$ cat config.mk
export PLATFORM = ihp-sg13g2
export DESIGN_NAME = mprj_io_ctrl
export DESIGN_NICKNAME = d
export VERILOG_FILES = /design/src/rtl/mprj_io_ctrl.sv
export SDC_FILE = /design/constraint.sdc
export NUM_CORES = 2
export LEC_CHECK = 0
export BUFFER_PORTS_ARGS = -buffer_cell sg13g2_buf_2
export CAP_MARGIN = 40
export CORE_UTILIZATION = 45
export CTS_CLUSTER_SIZE = 7
export DETAILED_ROUTE_END_ITERATION = 8
export PLACE_DENSITY = 0.72
export SYNTH_ARGS = -nofsm -noshare
export SYNTH_HDL_FRONTEND = slang
export SYNTH_SLANG_ARGS = --single-unit
$ cat constraint.sdc
create_clock -name clock -period 48.5 [get_ports clock]
set_input_delay 2.425 -clock clock [delete_from_list [all_inputs] [get_ports clock]]
set_output_delay 2.425 -clock clock [all_outputs]
set_load 0.03 [all_outputs]
$ cat src/rtl/mprj_io_ctrl.sv
// Per-pad GPIO control: serial config shadow chain, committed to an active bank on load.
// Optional readback of the shifted-out chain on ser_out when MPRJ_IO_CTRL_READBACK_EN is defined.
module mprj_io_ctrl #(
    parameter int unsigned      TOTAL_PADS = 38,
    parameter int unsigned      CFG_W      = 13,
    parameter logic [CFG_W-1:0] CFG_INIT   = 13'h1803
) (
    input  logic                    clock,
    input  logic                    reset,
    input  logic                    ser_valid,
    input  logic                    ser_data,
    output logic                    ser_ready,
    input  logic                    ser_load,
    output logic                    ser_out,
    output logic                    load_done,
    output logic                    load_err,
    input  logic [TOTAL_PADS-1:0]   mgmt_out,
    input  logic [TOTAL_PADS-1:0]   user_out,
    input  logic [TOTAL_PADS-1:0]   user_oeb,
    output logic [TOTAL_PADS-1:0]   pad_out,
    output logic [TOTAL_PADS-1:0]   pad_oeb,
    output logic [TOTAL_PADS-1:0]   pad_inp_dis,
    output logic [TOTAL_PADS-1:0]   pad_holdover,
    output logic [TOTAL_PADS-1:0]   pad_ib_mode_sel,
    output logic [TOTAL_PADS-1:0]   pad_vtrip_sel,
    output logic [TOTAL_PADS-1:0]   pad_slow_sel,
    output logic [TOTAL_PADS-1:0]   pad_analog_en,
    output logic [TOTAL_PADS-1:0]   pad_analog_sel,
    output logic [TOTAL_PADS-1:0]   pad_analog_pol,
    output logic [3*TOTAL_PADS-1:0] pad_dm
);
    localparam int unsigned N     = TOTAL_PADS * CFG_W;
    localparam int unsigned CNT_W = $clog2(N + 2);

    localparam int unsigned B_MGMT_ENA = 12;
    localparam int unsigned B_OEB      = 11;
    localparam int unsigned B_HOLDOVER = 10;
    localparam int unsigned B_INP_DIS  = 9;
    localparam int unsigned B_IB_MODE  = 8;
    localparam int unsigned B_AN_EN    = 7;
    localparam int unsigned B_AN_SEL   = 6;
    localparam int unsigned B_AN_POL   = 5;
    localparam int unsigned B_SLOW     = 4;
    localparam int unsigned B_VTRIP    = 3;

    localparam logic [1:0] S_IDLE  = 2'd0;
    localparam logic [1:0] S_SHIFT = 2'd1;
    localparam logic [1:0] S_APPLY = 2'd2;

    logic [1:0]       state, state_next;
    logic [N-1:0]     shadow, active;
    logic [CNT_W-1:0] cnt, cnt_inc, cnt_next;
    logic             accept, err_next, cnt_clr;

    assign accept   = ser_valid & ser_ready;
    // Saturate one past full so any overrun still reads as a mismatch.
    assign cnt_inc  = (cnt == CNT_W'(N + 1)) ? cnt : cnt + CNT_W'(1);
    assign cnt_next = accept ? cnt_inc : cnt;

    always_ff @(posedge clock or posedge reset) begin
        if (reset) state <= S_IDLE;
        else       state <= state_next;
    end

    // Next state; a same-cycle bit is counted before the load check.
    always_comb begin
        state_next = state;
        err_next   = 1'b0;
        cnt_clr    = 1'b0;
        case (state)
            S_IDLE, S_SHIFT: begin
                if (ser_load) begin
                    if (cnt_next == CNT_W'(N)) begin
                        state_next = S_APPLY;
                    end else begin
                        err_next   = 1'b1;
                        cnt_clr    = 1'b1;
                        state_next = S_IDLE;
                    end
                end else if (accept) begin
                    state_next = S_SHIFT;
                end
            end
            S_APPLY: begin
                cnt_clr    = 1'b1;
                state_next = S_IDLE;
            end
            default: state_next = S_IDLE;
        endcase
    end

    always_ff @(posedge clock or posedge reset) begin
        if (reset) begin
            shadow    <= {TOTAL_PADS{CFG_INIT}};
            active    <= {TOTAL_PADS{CFG_INIT}};
            cnt       <= '0;
            load_done <= 1'b0;
            load_err  <= 1'b0;
            ser_ready <= 1'b1;
        end else begin
            if (accept) shadow <= {shadow[N-2:0], ser_data};
            if (state == S_APPLY) active <= shadow;
            cnt       <= cnt_clr ? '0 : cnt_next;
            load_done <= (state == S_APPLY);
            load_err  <= err_next;
            ser_ready <= (state_next != S_APPLY);
        end
    end

`ifdef MPRJ_IO_CTRL_READBACK_EN
    // Bit falling off the chain end, so a full shift replays the previous stream.
    always_ff @(posedge clock or posedge reset) begin
        if (reset)       ser_out <= 1'b0;
        else if (accept) ser_out <= shadow[N-1];
    end
`else
    assign ser_out = 1'b0;
`endif

    for (genvar p = 0; p < TOTAL_PADS; p++) begin : g_pad
        logic [CFG_W-1:0] cfg;
        assign cfg                = active[p*CFG_W +: CFG_W];
        assign pad_out[p]         = cfg[B_MGMT_ENA] ? mgmt_out[p] : user_out[p];
        assign pad_oeb[p]         = cfg[B_MGMT_ENA] ? cfg[B_OEB]  : user_oeb[p];
        assign pad_holdover[p]    = cfg[B_HOLDOVER];
        assign pad_inp_dis[p]     = cfg[B_INP_DIS];
        assign pad_ib_mode_sel[p] = cfg[B_IB_MODE];
        assign pad_analog_en[p]   = cfg[B_AN_EN];
        assign pad_analog_sel[p]  = cfg[B_AN_SEL];
        assign pad_analog_pol[p]  = cfg[B_AN_POL];
        assign pad_slow_sel[p]    = cfg[B_SLOW];
        assign pad_vtrip_sel[p]   = cfg[B_VTRIP];
        assign pad_dm[3*p +: 3]   = cfg[2:0];
    end
endmodule

==> insert_results.sql <==
INSERT INTO impl_metrics (metric_group, metric, value, unit) VALUES
('run_status', 'result_of_the_run', 'finished with violations', ''),
('run_status', 'failing_checks', 'max-fanout violations', ''),
('pwr', 'share_clk_of_total_power', '0.362', ''),
('floorplan', 'coreArea', '162000', 'sq um'),
('critical_path', 'worstReg2RegEnd', 'active[78]$_DFFE_PP1P_', ''),
('critical_path', 'worstPathArrival', '2720', 'ps'),
('floorplan', 'die_w', '439', 'um'),
('cells_and_area', 'final_layout_size_suffix_gt1_frac', '0.231', ''),
('placement', 'hpwlAfterDp', '96.5', 'mm'),
('floorplan', 'fp-row-count', '106', ''),
('floorplan', 'tapCellCount', '0', ''),
('clock_tree', 'cts_tree', 'done', ''),
('placement', 'io_buffer_count', '615', ''),
('cells_and_area', 'syn2layout_area_growth', '18.2', '%'),
('global_route', 'first_global_vias', '24300', ''),
('critical_path', 'critical_path.slowest_cell', 'sg13g2_buf_2', ''),
('sta', 'rsz0062_at_grt', 'false', ''),
('clock_tree', 'path_clk_slew', '20', 'ps'),
('cells_and_area', 'finish.utilization', '0.537', ''),
('yosys', 'synth_area_leader_cell', 'sg13g2_dfrbpq_1', ''),
('clock_tree', 'number_of_buffers_created_by_cts', '193', ''),
('run', 'reported_max_cap_violation_count', '0', ''),
('cells_and_area', 'finalNetCount', '3706', ''),
('sta', 'timing.final.max_slew_violations', '0', ''),
('pwr', 'internal-power', '2080', 'uW'),
('sta', 'finalCriticalPeriod', '5140', 'ps'),
('cells_and_area', 'sequential_cell_area', '49100', 'sq um'),
('detailed_routing', 'detail-route-antenna-nets', '0', ''),
('global_route', 'wire_length_of_the_first_global_routing_pass', '187', 'mm'),
('pwr', 'power.ir.vdd_worst', '0.000265', 'V'),
('floorplan', 'initial_utilization', '0.454', ''),
('yosys', 'synth-seq-area-share', '0.668', ''),
('critical_path', 'required', '46080', 'ps'),
('floorplan', 'die_h', '439', 'um'),
('detailed_routing', 'drt-total-wl', '125', 'mm'),
('worst_hold_path', 'min_from', 'state[1]$_DFF_PP0_', ''),
('global_route', 'grt_overflow_total', '0', ''),
('yosys', 'ys.flop_type', 'sg13g2_dfrbpq_1', ''),
('pwr', 'pwr-share-comb', '0.051', ''),
('clock_tree', 'insertion_delay', '400', 'ps'),
('global_route', 'grt_max_degree', '17', ''),
('clock_tree', 'ctsHtreeMaxLevel', '5', ''),
('critical_path', 'cp-endpoint', 'pad_oeb[34]', ''),
('yosys', 'synth_top_cell_area_share', '0.668', ''),
('critical_path', 'cpPeakStageDelay', '140', 'ps'),
('sta', 'worst_clock_skew', '7.72', 'ps'),
('clock_tree', 'numClockSinks', '1002', ''),
('clock_tree', 'post_cts_resized', '0', ''),
('critical_path', 'critPathCaptureType', 'output port', ''),
('detailed_routing', 'routed_vias', '21700', ''),
('critical_path', 'timing.critical_path.from_type', 'primary input', ''),
('critical_path', 'worst-r2r-cell-count', '12', ''),
('critical_path', 'critical_path.cell_chain', 'buf_2, nand2_1, o21ai_1, buf_2', ''),
('clock_tree', 'clock_tree_buffer_depth', '4', ''),
('critical_path', 'worst_reg2reg_startpoint', 'state[0]$_DFF_PP0_', ''),
('clock_tree', 'hold_buffers', '0', ''),
('worst_hold_path', 'worstHoldPathCells', '1', ''),
('sta', 'fanout_violations', '1', ''),
('pwr', 'power_frac_seq', '0.587', ''),
('detailed_routing', 'route.detailed.wl_per_inst', '34.8', 'um'),
('critical_path', 'crit_path_start', 'user_oeb[34]', ''),
('sta', 'number_of_setup_violations_in_the_final_report', '0', ''),
('clock_tree', 'cts_root_buffer', 'sg13g2_buf_16', ''),
('global_route', 'initial_antenna_violation_count', '0', ''),
('detailed_routing', 'via_per_inst', '6.01', ''),
('sta', 'totalNegativeSetupSlack', '0', 'ps'),
('clock_tree', 'cts_setup_buffers', '0', ''),
('pwr', 'p_sw_frac', '0.162', ''),
('worst_hold_path', 'hold_path.class', 'reg2reg', ''),
('pwr', 'switchingPower', '404', 'uW'),
('sta', 'achievable-frequency', '194', 'MHz');
cell usage in the layout, fill, tap and decap left out:
cell type / instances
sg13g2_nor4_1: 3
sg13g2_nor2b_1: 4
sg13g2_a21oi_2: 1
sg13g2_inv_1: 114
sg13g2_buf_2: 615
sg13g2_buf_1: 354
sg13g2_nor3_2: 1
sg13g2_nand2b_1: 3
sg13g2_buf_16: 210
sg13g2_dfrbpq_1: 1002
sg13g2_nand2_1: 198
sg13g2_o21ai_1: 192
sg13g2_nor3_1: 8
sg13g2_xnor2_1: 4
sg13g2_nor2_1: 6
sg13g2_mux2_1: 875
sg13g2_a21oi_1: 3
sg13g2_nand3_1: 1
sg13g2_tielo: 1
sg13g2_nand4_1: 3
sg13g2_and2_1: 1
sg13g2_nor4_2: 4
critical path: cells and delay by family:
| family | cells | cell delay (ps) |
|---|---|---|
| buffers and inverters | 2 | 190 |
| and+or+nand+nor | 1 | 50 |
| AOI/OAI and AO/OA | 1 | 50 |
metrics by stage:
step / cell area [sq um] / instances / setup WS [ps] / hold slack [ps] / total power (uW)
2_1_floorplan: 73500 / 2983 / 29090 / 245 / 1610
3_3_place_gp: 77400 / 3392 / 43340 / 252 / 1590
3_5_place_dp: 77400 / 3392 / 43350 / 261 / 1600
4_1_cts: 86900 / 3603 / 43350 / 268 / 2500
5_1_grt: 86900 / 3603 / 43310 / 283 / 2560
6_report: 86900 / 3603 / 43360 / 270 / 2490
state kept, by name (all words and copies together) (netlist names):
name	flops
active	494
shadow	494
cnt	9
state	2
load_done	1
load_err	1
ser_ready	1
worst min path at each step:
stage,endpoint,slack [ps]
after floorplan,state[0]$_DFF_PP0_,240
after global placement,state[0]$_DFF_PP0_,250
after detailed placement,state[0]$_DFF_PP0_,260
after CTS,state[0]$_DFF_PP0_,270
after global routing,state[0]$_DFF_PP0_,280
final,state[0]$_DFF_PP0_,270
synth_stat cells (2+ instances only):
library cell        n
sg13g2_buf_1      459
sg13g2_nand2_1    198
sg13g2_o21ai_1    192
sg13g2_nor2b_1      4
sg13g2_nor4_1       3
sg13g2_mux2_1     875
sg13g2_xnor2_1      4
sg13g2_nor3_1       8
sg13g2_a21oi_1      3
sg13g2_nand2b_1     3
sg13g2_dfrbpq_1  1002
sg13g2_nor4_2       4
sg13g2_nor2_1       6
sg13g2_buf_8        2
sg13g2_inv_1      113
sg13g2_nand4_1      3
sg13g2_buf_2       99
area by class of cell:
type / instances / area share
Clock inverter: 1 / 0.0000626
Tie cell: 1 / 0.0000835
Multi-Input combinational cell: 1307 / 0.225
Clock buffer: 210 / 0.110
Inverter: 113 / 0.00708
Timing Repair Buffer: 969 / 0.0938
Sequential cell: 1002 / 0.565
power by group through the flow:
stage	clock (uW)	combinational [uW]	sequential [uW]
after floorplan	0	107	1500
after global placement	0	121	1470
after detailed placement	0	125	1470
after CTS	903	126	1470
after global routing	936	138	1480
final	900	126	1460
layer usage:
layer / vias to the layer above / global-route usage / routed length (um)
Metal1: 11800 / - / -
Metal2: 9803 / 0.190 / 66200
Metal3: 90 / 0.142 / 58800
Metal4: 0 / 0 / 457
Metal5: - / 0 / 0
cell families after synthesis:
| logic type | Yosys count | share of synthesized area |
|---|---|---|
| compound gates | 196 | 0.0243 |
| xor+xnor | 4 | 0.000790 |
| buf+inv | 673 | 0.0665 |
| flops | 1002 | 0.668 |
| mux | 875 | 0.216 |
| other cells | 1 | 0.0000987 |
| simple gates | 232 | 0.0245 |
Power figures use the tool's default switching activity.
